<file path="src/rtl/fetch_stage.sv">
// fetch_stage: IF stage plus IF/ID pipeline register of a 5-stage MIPS pipeline.
// Fetches from an instruction memory over a req/ready handshake. The request
// is registered, so there is no combinational path from imem_ready to imem_req.
// The stage honours hazard-unit stalls and redirects on decode-resolved
// branches and jumps.
// Build option BRANCH_DELAY_SLOT_EN: when defined, the sequential word fetched
// after a taken branch/jump is kept as a valid delay slot. When undefined,
// that word is squashed into a bubble.
module fetch_stage #(
  parameter logic [31:0] RESET_PC = 32'h0000_0000
) (
  input  logic        clk,
  input  logic        reset_n,
  input  logic        stall_D,
  input  logic        pcsrc_D,
  input  logic        jump_D,
  input  logic [31:0] pcbranch_D,
  output logic        imem_req,
  output logic [31:0] imem_addr,
  input  logic        imem_ready,
  input  logic [31:0] imem_rdata,
  output logic [31:0] instr_D,
  output logic [31:0] pcplus4_D,
  output logic        valid_D
);

`ifdef BRANCH_DELAY_SLOT_EN
  localparam bit KEEP_WRONG_PATH = 1'b1;
`else
  localparam bit KEEP_WRONG_PATH = 1'b0;
`endif

  typedef enum logic [1:0] {
    FETCH = 2'd0,  // request outstanding or about to issue
    HOLD  = 2'd1,  // fetched word parked in the buffer while decode stalls
    DRAIN = 2'd2   // old-address request still in flight after a redirect
  } state_e;

  state_e      state_q, state_d;
  logic [31:0] pc_q, pc_d;                  // address of the word being fetched
  logic [31:0] tgt_q, tgt_d;                // redirect target held during DRAIN
  logic        req_q, req_d;
  logic [31:0] instr_q, instr_d;
  logic [31:0] pcplus4_q, pcplus4_d;
  logic        valid_q, valid_d;
  logic [31:0] buf_instr_q, buf_instr_d;
  logic [31:0] buf_pcplus4_q, buf_pcplus4_d;
  logic [31:0] buf_nextpc_q, buf_nextpc_d;  // where fetch resumes after HOLD

  logic        transfer;
  logic        redirect;
  logic [31:0] target;
  logic [31:0] pc_plus4;
  logic        unused_pcbranch_lo;

  assign transfer = req_q & imem_ready;
  assign redirect = valid_q & ~stall_D & (pcsrc_D | jump_D);
  assign pc_plus4 = pc_q + 32'd4;
  // A taken branch outranks a jump when decode raises both.
  assign target   = pcsrc_D ? {pcbranch_D[31:2], 2'b00}
                            : {pcplus4_q[31:28], instr_q[25:0], 2'b00};
  assign unused_pcbranch_lo = ^pcbranch_D[1:0];

  assign imem_req  = req_q;
  assign imem_addr = {pc_q[31:2], 2'b00};
  assign instr_D   = instr_q;
  assign pcplus4_D = pcplus4_q;
  assign valid_D   = valid_q;

  // Next-state, PC, request and IF/ID update for every FSM state.
  always_comb begin
    state_d       = state_q;
    pc_d          = pc_q;
    tgt_d         = tgt_q;
    req_d         = req_q;
    instr_d       = instr_q;
    pcplus4_d     = pcplus4_q;
    valid_d       = valid_q;
    buf_instr_d   = buf_instr_q;
    buf_pcplus4_d = buf_pcplus4_q;
    buf_nextpc_d  = buf_nextpc_q;

    case (state_q)
      FETCH: begin
        req_d = 1'b1;
        if (transfer) begin
          if (redirect) begin
            // Word that arrived alongside the redirect is the wrong-path word.
            pc_d = target;
            if (KEEP_WRONG_PATH) begin
              instr_d   = imem_rdata;
              pcplus4_d = pc_plus4;
              valid_d   = 1'b1;
            end else begin
              instr_d = 32'h0;
              valid_d = 1'b0;
            end
          end else if (stall_D) begin
            // Decode cannot take the word yet: park it and drop the request.
            buf_instr_d   = imem_rdata;
            buf_pcplus4_d = pc_plus4;
            buf_nextpc_d  = pc_plus4;
            req_d         = 1'b0;
            state_d       = HOLD;
          end else begin
            instr_d   = imem_rdata;
            pcplus4_d = pc_plus4;
            valid_d   = 1'b1;
            pc_d      = pc_plus4;
          end
        end else begin
          if (!stall_D) begin
            instr_d = 32'h0;
            valid_d = 1'b0;
          end
          if (redirect) begin
            if (req_q) begin
              // Keep imem_addr stable until the old request completes.
              tgt_d   = target;
              state_d = DRAIN;
            end else begin
              pc_d = target;
            end
          end
        end
      end

      HOLD: begin
        req_d = 1'b0;
        if (!stall_D) begin
          req_d   = 1'b1;
          state_d = FETCH;
          if (redirect) begin
            // Branch in decode resolved as the stall cleared: buffered word
            // is the wrong-path word.
            pc_d = target;
            if (KEEP_WRONG_PATH) begin
              instr_d   = buf_instr_q;
              pcplus4_d = buf_pcplus4_q;
              valid_d   = 1'b1;
            end else begin
              instr_d = 32'h0;
              valid_d = 1'b0;
            end
          end else begin
            instr_d   = buf_instr_q;
            pcplus4_d = buf_pcplus4_q;
            valid_d   = 1'b1;
            pc_d      = buf_nextpc_q;
          end
        end
      end

      DRAIN: begin
        req_d = 1'b1;
        if (transfer) begin
          // Old-address word returns; fetch moves to the target next cycle.
          pc_d    = tgt_q;
          state_d = FETCH;
          if (KEEP_WRONG_PATH) begin
            if (stall_D) begin
              buf_instr_d   = imem_rdata;
              buf_pcplus4_d = pc_plus4;
              buf_nextpc_d  = tgt_q;
              req_d         = 1'b0;
              state_d       = HOLD;
            end else begin
              instr_d   = imem_rdata;
              pcplus4_d = pc_plus4;
              valid_d   = 1'b1;
            end
          end else if (!stall_D) begin
            instr_d = 32'h0;
            valid_d = 1'b0;
          end
        end else if (!stall_D) begin
          instr_d = 32'h0;
          valid_d = 1'b0;
        end
      end

      default: begin
        state_d = FETCH;
        req_d   = 1'b0;
      end
    endcase
  end

  // State registers; reset clears everything and points the PC at RESET_PC.
  always_ff @(posedge clk or negedge reset_n) begin
    if (!reset_n) begin
      state_q       <= FETCH;
      pc_q          <= RESET_PC;
      tgt_q         <= 32'h0;
      req_q         <= 1'b0;
      instr_q       <= 32'h0;
      pcplus4_q     <= 32'h0;
      valid_q       <= 1'b0;
      buf_instr_q   <= 32'h0;
      buf_pcplus4_q <= 32'h0;
      buf_nextpc_q  <= 32'h0;
    end else begin
      state_q       <= state_d;
      pc_q          <= pc_d;
      tgt_q         <= tgt_d;
      req_q         <= req_d;
      instr_q       <= instr_d;
      pcplus4_q     <= pcplus4_d;
      valid_q       <= valid_d;
      buf_instr_q   <= buf_instr_d;
      buf_pcplus4_q <= buf_pcplus4_d;
      buf_nextpc_q  <= buf_nextpc_d;
    end
  end

endmodule

</file>
<file path="config.mk">
export PLATFORM = asap7
export DESIGN_NAME = fetch_stage
export DESIGN_NICKNAME = d
export VERILOG_FILES = /design/src/rtl/fetch_stage.sv
export SDC_FILE = /design/constraint.sdc
export NUM_CORES = 1
export LEC_CHECK = 0
export BUFFER_PORTS_ARGS = -buffer_cell BUFx4_ASAP7_75t_R
export CAP_MARGIN = 20
export CORE_MARGIN = 1
export CORE_UTILIZATION = 41
export CORNER = TC
export DETAILED_ROUTE_END_ITERATION = 10
export GPL_TIMING_DRIVEN = 0
export PLACE_DENSITY = 0.65
export SLEW_MARGIN = 20
export SYNTH_ARGS = -nofsm -noshare
export SYNTH_HDL_FRONTEND = slang
export SYNTH_SLANG_ARGS = --single-unit
</file>
<file path="constraint.sdc">
# times in ps, capacitances in fF
create_clock -name clk -period 590 [get_ports clk]
set_clock_uncertainty 20 [all_clocks]
set_input_delay 177 -clock clk [delete_from_list [all_inputs] [get_ports clk]]
set_output_delay 177 -clock clk [all_outputs]
set_load 1 [all_outputs]
</file>
**Word level (Yosys, flattened, before mapping)**

Index checks and enable logic that the tools add are counted.

- Output and inout port bits: 98
- Input port bits: 70
- Flip-flop bits (word level): 196

- Bitwise operators: 7
- Add/subtract/negate cells: 1
- Muxes and demuxes: 41
- Reductions and logical operators: 9
- Eq/ne operators: 15

Operators with widths:

| cell | count |
|---|---|
| 32-bit 2-to-1 mux | 19 |
| 32-bit one-hot mux with 3 select lines | 2 |
| 32-bit one-hot mux with 2 select lines | 1 |
| 32-bit by 3-bit adder with 32-bit output (second input constant) | 1 |
| 3-bit inequality test (second input constant) | 6 |
| 6-bit AND reduction | 3 |
| 2-bit 2-to-1 mux | 7 |
| 2-bit inequality test (second input constant) | 6 |
| 1-bit 2-to-1 mux | 9 |
| 4-bit AND reduction | 2 |
| 1-bit one-hot mux with 3 select lines | 2 |
| 2-bit one-hot mux with 3 select lines | 1 |
| 4-bit inequality test (second input constant) | 1 |
| 1-bit AND | 3 |
| 1-bit inverter | 3 |
| 3-bit AND reduction | 1 |
| 3-bit nonzero test | 1 |
| 2-bit by 1-bit == test with 1-bit output (second input constant) | 1 |
| 2-bit == test (second input constant) | 1 |
| 2-bit zero test | 1 |
| 2-bit nonzero test | 1 |
| 1-bit OR | 1 |

**Depth between registers and ports, before layout**

Gate-level depths: netlist of the first run.

- Word-level depth: 6
- Depth in mapped cells: 10
- Mapped depth without buffers: 6

**Least setup slack after synthesis of the first run**

No wires, ideal clock.

- Path type: input to register
- From: in pcsrc_D
- To: reg pc_q[0]
- Path buffers: 3
- Stages on the path: 8
- Library setup time: 28.5 ps
- Setup slack: 127.2 ps
- Data arrival time: 414.3 ps
- Data required time: 541.5 ps
- Cell sequence: BUFx3 NOR2x1 OR5x1 OA211x2 BUFx3 BUFx3 OR4x1 OAI21x1

- Cells in the longest elaborated chain, start to end: 5
- Elaborated cells on any way between the ends: 10
- Those cells by class: eq/ne (2); mux (5); bitwise (2); reduce/logical (1)

Ends and longest elaborated chain:

| item | line | text |
|---|---|---|
| start, declared | 15 | `input logic pcsrc_D,` |
| 1-bit OR * | 57 | `assign redirect = valid_q & ~stall_D & (pcsrc_D \| jump_D);` |
| 1-bit AND * | 57 |  |
| 32-bit 2-to-1 mux (on tied branches) | 133, 87 |  |
| 32-bit 2-to-1 mux (on tied branches) | 130, 86 |  |
| 32-bit one-hot mux with 3 select lines | 83 | `case (state_q)` |
| end signal, assigned | 204 | `pc_q <= pc_d;` |
| end, declared | 40 | `logic [31:0] pc_q, pc_d;` |

Mark *: on every way between the ends. The rest lies on a longest branch, timed or not. The select of a mux whose other input is x is not followed.
A chain may end at the register's enable or synchronous reset.

**Final worst setup path of the first run**

- From: reg req_q, in the netlist imem_req
- To: out imem_req

RTL lines:

| item | line | text |
|---|---|---|
| start, declared | 42 | `logic req_q, req_d;` |
| start signal, assigned | 206 | `req_q <= req_d;` |
| end, declared | 18 | `output logic imem_req,` |

No word-level cell between the ends.

==> results of run 1 <==
## state kept, by name, summed over array words and instances (netlist names)
register	count
buf_instr_q	32
buf_nextpc_q	32
imem_req	1
instr_D	32
pc_q	32
pcplus4_D	32
state_q	2
tgt_q	30
valid_D	1
## worst reg2reg max path, delay by kind of cell (launching register included)
| kind | cells | stage delay [ps] |
|---|---|---|
| xor gates and xnor gates | 1 | 34 |
| DFF | 1 | 88 |
| buffers and inverters | 1 | 25 |
| AOI/OAI and AO/OA | 1 | 24 |
| and+or+nand+nor | 4 | 187 |
## cells in the mapped netlist
cell / instances
XOR2x2: 1
OR4x1: 18
NAND2x1: 144
TIEHIx1: 1
OR5x1: 7
AO32x1: 38
OR3x1: 24
OR2x4: 1
XNOR2x2: 15
BUFx2: 81
TIELOx1: 1
OAI22x1: 1
OAI21x1: 29
AND3x1: 17
AOI221x1: 5
OA21x2: 114
AOI21x1: 24
AOI22x1: 7
BUFx6f: 3
OR2x2: 17
BUFx3: 6
AO221x1: 14
AND4x1: 2
XNOR2x1: 4
INVx1: 162
AND2x2: 62
NOR2x1: 33
OA31x2: 1
AO21x1: 80
DFFASRHQNx1: 194
OA211x2: 41
OR4x2: 3
NOR3x1: 3
AO22x1: 32
## per-layer routing
layer | wire length (um) | vias up
M4 | 559 | 114
M6 | 7 | 0
M5 | 105 | 3
M3 | 2340 | 1024
M7 | 0 | -
M2 | 1730 | 7441
M1 | - | 4557
## power by group through the flow
stage,clock [mW],combinational [mW],sequential [mW]
after floorplan,0,0.647,0.755
after global placement,0,0.899,0.781
after detailed placement,0,0.906,0.782
after CTS,0.313,0.911,0.772
after global routing,0.325,0.954,0.783
final,0.311,0.910,0.772
## area by class of cell
cell class                 count  share of cell area, %
multi-input combinational    737                   38.1
sequential                   194                   37.0
timing repair buffer         164                   8.80
tie                          196                   4.31
inverter                     162                   3.57
buffer                        90                   3.46
clock buffer                  22                   2.19
tap                          146                   2.14
clock inverter                 9                  0.418
## worst paths after layout
kind                                                 to  slack (ps)  cells after the start
max in group asynchronous  buf_nextpc_q[31]$_DFFE_PN0P_         355                      2
setup reg to reg                   pc_q[30]$_DFFE_PN0P_         192                      7
setup / recovery                               imem_req         157                      2
hold / removal                pcplus4_D[14]$_DFFE_PN0P_          37                      1
hold reg to reg               pcplus4_D[14]$_DFFE_PN0P_          37                      1
min in group asynchronous     pcplus4_D[10]$_DFFE_PN0P_          69                      1
## cell families after synthesis
| group | Yosys count | share of synthesized area, % |
|---|---|---|
| AOI/OAI and AO/OA | 386 | 26.1 |
| xor gates and xnor gates | 20 | 2.00 |
| buffers and inverters | 252 | 8.54 |
| DFF | 194 | 45.0 |
| other | 2 | 0.0536 |
| and+or+nand+nor | 331 | 18.2 |
## per-stage QoR
step | std cells | total power, mW
2_1_floorplan | 1379 | 1.40
3_3_place_gp | 1687 | 1.68
3_5_place_dp | 1689 | 1.69
4_1_cts | 1720 | 2.00
5_1_grt | 1720 | 2.06
6_report | 1720 | 1.99
## layout by cell type (no fill, tap or decap), types with 5 or more instances in the layout
master	n
AO21x1	80
BUFx3	6
AO221x1	14
DFFASRHQNx1	194
AO22x1	32
NOR2x1	33
BUFx4	162
INVx1	162
OR3x1	24
AOI21x1	24
AND3x1	17
OR5x1	7
OA21x2	114
OAI21x1	29
OR4x1	18
BUFx2	81
AO32x1	38
NAND2x1	144
AOI22x1	7
AND2x2	62
TIEHIx1	194
XNOR2x2	15
AOI221x1	5
BUFx10	20
OR2x2	17
OA211x2	41
==> results.md, run 1 <==
- The flow ran to the end, and the final reports show no timing, DRC or antenna violations.
- Setup total negative slack on the finished layout was measured at 0 ps.
- The slowest stage cell on the critical path is DFFASRHQNx1.
- The first-pass GRT wire length is between 6000 and 7000 um.
- STA classifies the critical path startpoint as a flop.
- The total clock buffers created by CTS is 17.
- The data arrival at the endpoint of the critical path is 236 ps.
- The reported net switching power is 0.718 mW.
- The critical path goes through INVx1, BUFx4.
- Compared with the post-synthesis result, the final layout area differs by 21.7%.
- The clock transition at the register clock pins on the worst setup and hold paths after CTS is 18 ps.
- The kind of end point of the critical path is an output pin.
- In this run, the clock network consumes 15.6% of the power.
- The max-slew violation total from the final report is 0.
- No sink is reached through more buffers than the 2 on the longest clock path.
- The die covers 482 sq um.
- The final standard cell utilization of the core is 50.6%.
- In this run the worst path has a maximum fanout of 6.
- The total of warnings raised by yosys is 1.
- After detailed routing, the average wire length per cell comes to between 2 and 3 um.
- At the end of routability-driven placement, the weighted congestion stood at ~0.6.
- Setup violations remaining at the end of the flow were counted as 0.
- After layout, the worst path uses approximately three quarters of the clock period.
- For this design the ratio of total power to cell area is 10,000 nW/um^2.
- Once layout is done, the placed cells without fillers occupy 199 sq um.
- The final-layout fill cell count is 2,241.
- The relative max-transition margin is slightly above 50%.
- The count of buffer and inverter cells on the critical path is 2.
- The area of the core is approximately 400 sq um.
- The part of the power in registers is approximately 39%.
- The worst-skew pair later-pin latency is 91 ps.
- The cell area reported after detailed placement is 194 sq um.
- The total internal power is 1.27 mW.
- Net switching is 36.0% of the power.
- The number of hold violations in the final report was 0.
- 168 I/O pins were placed.
- For this run, the slowest stage of the critical path takes approximately 76 ps.
- The total iterations of the first detailed-routing run is 4.
- For this block, the via count after detailed routing is between 10,000 and 15,000.
- The worst path in the final design needs a cycle of between 400 and 500 ps, including I/O delays and setup.
- The buffers inserted during post-CTS setup optimization is 0.
- The final wirelength is 4730 um.
- Clock tree synthesis found a total of ~190 sinks.
- The remaining design rule violation count is 0.
- Once the floorplan was initialized, standard cells occupied 41.6% of the core.
- The H-tree generated during clock tree synthesis spans 4 levels.
- The final antenna diode count is 0.
- The post-synthesis instance area is between 150 and 200 sq um.
- The share of total power dissipated in combinational logic is 45.7%.
- The estimated wirelength of the detail-placed design is 3610 um.
- In this run the most used layer during global routing was M2.
- Of the cells placed in the final design, the portion with a size suffix greater than 1 is 34.3%.
- The final-layout worst hold slack is 37.3 ps.
- The share of the synthesized area in the top cell type is 45.0%.
- In this run the clock root is driven by a BUFx4.
- The largest voltage drop on the vdd net is about 2.5 mV.
- At the pin with the least slew margin, the transition time is 155 ps.
- The area of the multi-input gates is 75.7 sq um.
- Global routing used 11.8% of the available tracks.
- At the end of the flow, the number of nets in the layout was 1,632.
- The floorplan has between 70 and 80 rows.
- The number of global-route vias before repair is between 10,000 and 15,000.
- DFFASRHQNx1 takes more of the synthesized area than any other cell.
- The initial detailed-routing violation count is just over 400.
- The average vias per placed instance is 7.64.
- The analysis attributes to cell leakage a power of 141 nW.
- The worst setup slack after placement is 99.0 ps.
- By area the synthesized netlist is led by DFFASRHQNx1, NAND2x1, OA21x2.
- Static timing analysis puts the maximum clock frequency at 2.31 GHz.
- Counting every instance in the synthesized netlist gives 1,185.
- The M3 routing resource usage after global routing is 24.2%.
- The floorplan step set the die width to 22.0 um.
- The kind of critical path is flop to output pin.
- The synthesized area per cell is 0.138 sq um.
- In this run the most critical hold path is launched from pcplus4_D[14]$_DFFE_PN0P_.
- TritonCTS built the clock tree.
- The largest net degree at the start of global routing is 81.
- Setup repair after global routing left no endpoint under its margin.
- The synthesized design contains between 150 and 200 register bits.
- The classification of the worst-slack hold path is flop to flop.
- Global routing used around 27% of the available M2 tracks.
- Across the whole layout, storage elements account for 73.5 sq um.
- The floorplan step set the die height to 22.0 um.
- The smallest setup slack after layout is 157 ps.
- The register area share after synthesis is 45.0%.
- The number of hold buffers added after CTS was 0.
- Input and output buffers added on the ports amount to 162.
- The count of nets left with antenna violations after detail routing is 0.
- The most critical setup path has its startpoint at imem_req$_DFF_PN0_.
- Once the clock tree was built, the resizer swapped 0 gates to a different size.
- The total congestion overflow is 0.
- In this run the critical register-to-register path is launched from pc_q[3]$_DFFE_PN0P_.
- The M4 usage in global routing is 3.69%.
- In this run, distinct cell masters in the synthesized netlist total 34.
- On the critical path the largest part of the delay comes from flip-flops.
- The max-cap violation count is 0.
- At the worst endpoint, the required time is 393 ps.
(Power assumes the default switching activity.)
==> run 2, diff against run 1 <==
PLACE_DENSITY = 0.67   (was 0.65)
clock period = 390 ps   (was 590 ps; I/O delays follow)
==> results.md, run 2 (synthesis gave the netlist of run 1 again) <==
- The critical path goes through BUFx6f, OR5x1, BUFx6f, OR4x2, OR4x1, XNOR2x1, NOR3x1, OA21x2.
- By instance count, the cell type seen most on the critical path is BUFx6f.
- Setup repair after global routing left no endpoint under its margin.
- The largest fanout on the critical path is 9 (+3).
- The total congestion overflow is 0 (unchanged).
- In this run the clock root is driven by a BUFx4.
- The required time at the endpoint of the critical path came to 442 ps (+49 ps).
- The relative max-transition margin was 48.7% (-2.7 points).
- The final-layout worst hold slack was 21.3 ps (-16.0 ps).
- The final antenna diode count is 0 (unchanged).
- The worst flop-to-flop path startpoint is pc_q[2]$_DFFE_PN0P_.
- The total I/O pin count came to 168 (unchanged).
- The clock transition at the register clock pins on the worst setup and hold paths after CTS is 21 ps (+3 ps).
- The remaining design rule violation count is 0 (unchanged).
- The port buffer count is 162 (unchanged).
- The biggest cell delay along the critical path came to 62 ps (-14 ps).
- The worst setup path is launched from a flop.
- The number of placed instances with taps included is 1,689 (unchanged).
- The area of the core came to 393 sq um (unchanged).
- The number of cell rows came to 73 (unchanged).
- The max-cap violation count was 0 (unchanged).
- The total leakage power was 142 nW (+0.47%).
- The classification of the worst-slack hold path is input port to asynchronous set/reset pin.
- The initial detailed-routing violation count was 431 (+5.4%).
- The clock tree from TritonCTS is built.
- The H-tree level count came to 4 (unchanged).
- The fraction of layout instances using a drive strength above 1 is 34.7% (+0.38 points).
- The die boundary width was 22.0 um (unchanged).
- The estimated wirelength of the detail-placed design was 3580 um (-0.83%).
- The largest net degree at the start of global routing came to 81 (unchanged).
- The per-cell routed wire length is 2.75 um (-0.12%).
- The cell area reported after detailed placement is 194 sq um (+0.11%).
- The initial standard-cell utilization of the core is 41.6% (unchanged).
- The combined global-route utilization of all metal layers is 11.9% (+0.017 points).
- The cell area after layout is 199 sq um (+0.26%).
- The power density over the cells is 15,100 nW/um^2 (+51%).
- The number of global-route vias before repair is 11,400 (-3.1%).
- In this run the worst setup path begins at pc_q[2]$_DFFE_PN0P_.
- Relative to the synthesized area, the layout overhead comes to 22.0%.
- The number of nets in the final layout is 1,638 (+0.37%).
- Subtracting the final worst setup slack from the clock period gives between 300 and 400 ps.
- The number of hold violations in the final report is 0 (unchanged).
- The setup path with the least slack is of type flop to flop.
- The largest voltage drop on the vdd net is 3.97 mV (+59%).
- The max-slew violation total from the final report was 0 (unchanged).
- The count of nets left with antenna violations after detail routing came to 0 (unchanged).
- The total clock buffers created by CTS is 17 (unchanged).
- The worst setup slack after placement is -32.7 ps (-132 ps).
- The flow ran to the end, and the final reports show no timing, DRC or antenna violations.
- The first-pass GRT wire length is 6960 um (about the same).
- The die span in y came to 22.0 um (unchanged).
- The final wirelength is 4740 um (+0.23%).
- The final cell count without fillers is 1,726 (+0.35%).
- The share of the cycle needed by the critical path after routing is 98.2%.
- The kind of end point of the critical path is a flop.
- The total iterations of the first detailed-routing run was 4 (unchanged).
- The smallest setup slack after layout is 7.08 ps (-150 ps).
- Timing would allow up to ~2.6 GHz.
- The library cells used most frequently in the layout, excluding fill and tap cells, are DFFASRHQNx1, TIEHIx1, INVx1, BUFx4, NAND2x1.
- The worst-skew pair later-pin latency was 92 ps (about the same).
- The data arrival at the endpoint of the critical path is 435 ps (+198 ps).
- The maximum root-to-sink buffer count is 2 (unchanged).
- The final standard cell utilization of the core came to 50.7% (+0.13 points).
- The die area is 482 sq um (unchanged).
- The count of vias placed by the detailed router came to 13,200 (+0.55%).
- The slowest stage cell on the critical path is DFFASRHQNx1.
- The final weighted congestion in routability-driven placement came to 0.602 (about the same).
- The total setup violations reported at the end of the flow is 0 (unchanged).
- The transition time at the pin with the least slew margin is 164 ps (+8.71 ps).
- The clock sink count came to 194 (unchanged).
- The average vias per placed instance is 7.65 (+0.20%).
-- run 2: critical path: cells and delay by family, from the launching register on --
family / cells / cell delay, ps
flip-flops: 1 / 62
XOR/XNOR: 1 / 33
AND/OR/NAND/NOR: 4 / 167
AO/OA/AOI/OAI: 1 / 24
buffers and inverters: 2 / 51
-- run 2: area by class of cell --
type                       instances  area, sq um
clock inverter                    10        0.948
timing repair buffer             170         18.0
multi-input combinational        737         75.8
buffer                            90         7.03
fill                            2153          194
tie                              196         8.57
inverter                         162         7.09
tap                              146         4.26
clock buffer                      21         3.97
sequential                       194         73.5
-- run 2: metal layers --
| layer | global-route usage [%] | wire length, um | up-vias |
|---|---|---|---|
| M4 | 3.80 | 604 | 140 |
| M6 | 0 | 1 | 0 |
| M1 | - | - | 4567 |
| M7 | 0 | 0 | - |
| M3 | 23.9 | 2310 | 1063 |
| M5 | 2.18 | 99 | 2 |
| M2 | 28.1 | 1730 | 7439 |
-- run 2: timing repair --
item	CTS	global route
setup buffers	1	4
endpoints found under the setup margin	4	3
resized for setup	1	0
pin swaps	0	1
endpoints found under the hold margin	0	1
hold buffers	0	1
-- run 2: path summary, 6_finish.rpt --
check / slack, ps / depth (start not counted) / endpoint
max: 7 / 8 / pc_q[30]$_DFFE_PN0P_
min: 21 / 2 / pcplus4_D[10]$_DFFE_PN0P_
max reg2reg: 7 / 8 / pc_q[30]$_DFFE_PN0P_
min reg2reg: 37 / 1 / pcplus4_D[11]$_DFFE_PN0P_
max in group asynchronous: 204 / 3 / buf_instr_q[12]$_DFFE_PN0P_
min in group clk: 36 / 2 / state_q[0]$_DFFE_PN0P_
-- run 2: stage by stage --
stage | TNS [ps] | power, mW
after floorplan | 0 | 2.12
after global placement | -857 | 2.54
after detailed placement | -975 | 2.56
after CTS | 0 | 3.00
after global routing | 0 | 3.11
final | 0 | 3.01
-- run 2: power breakdown --
part	total, mW	switching, mW	internal [mW]
combinational	1.40	0.653	0.743
clock	0.450	0.229	0.221
sequential	1.16	0.213	0.952
total	3.01	1.09	1.92
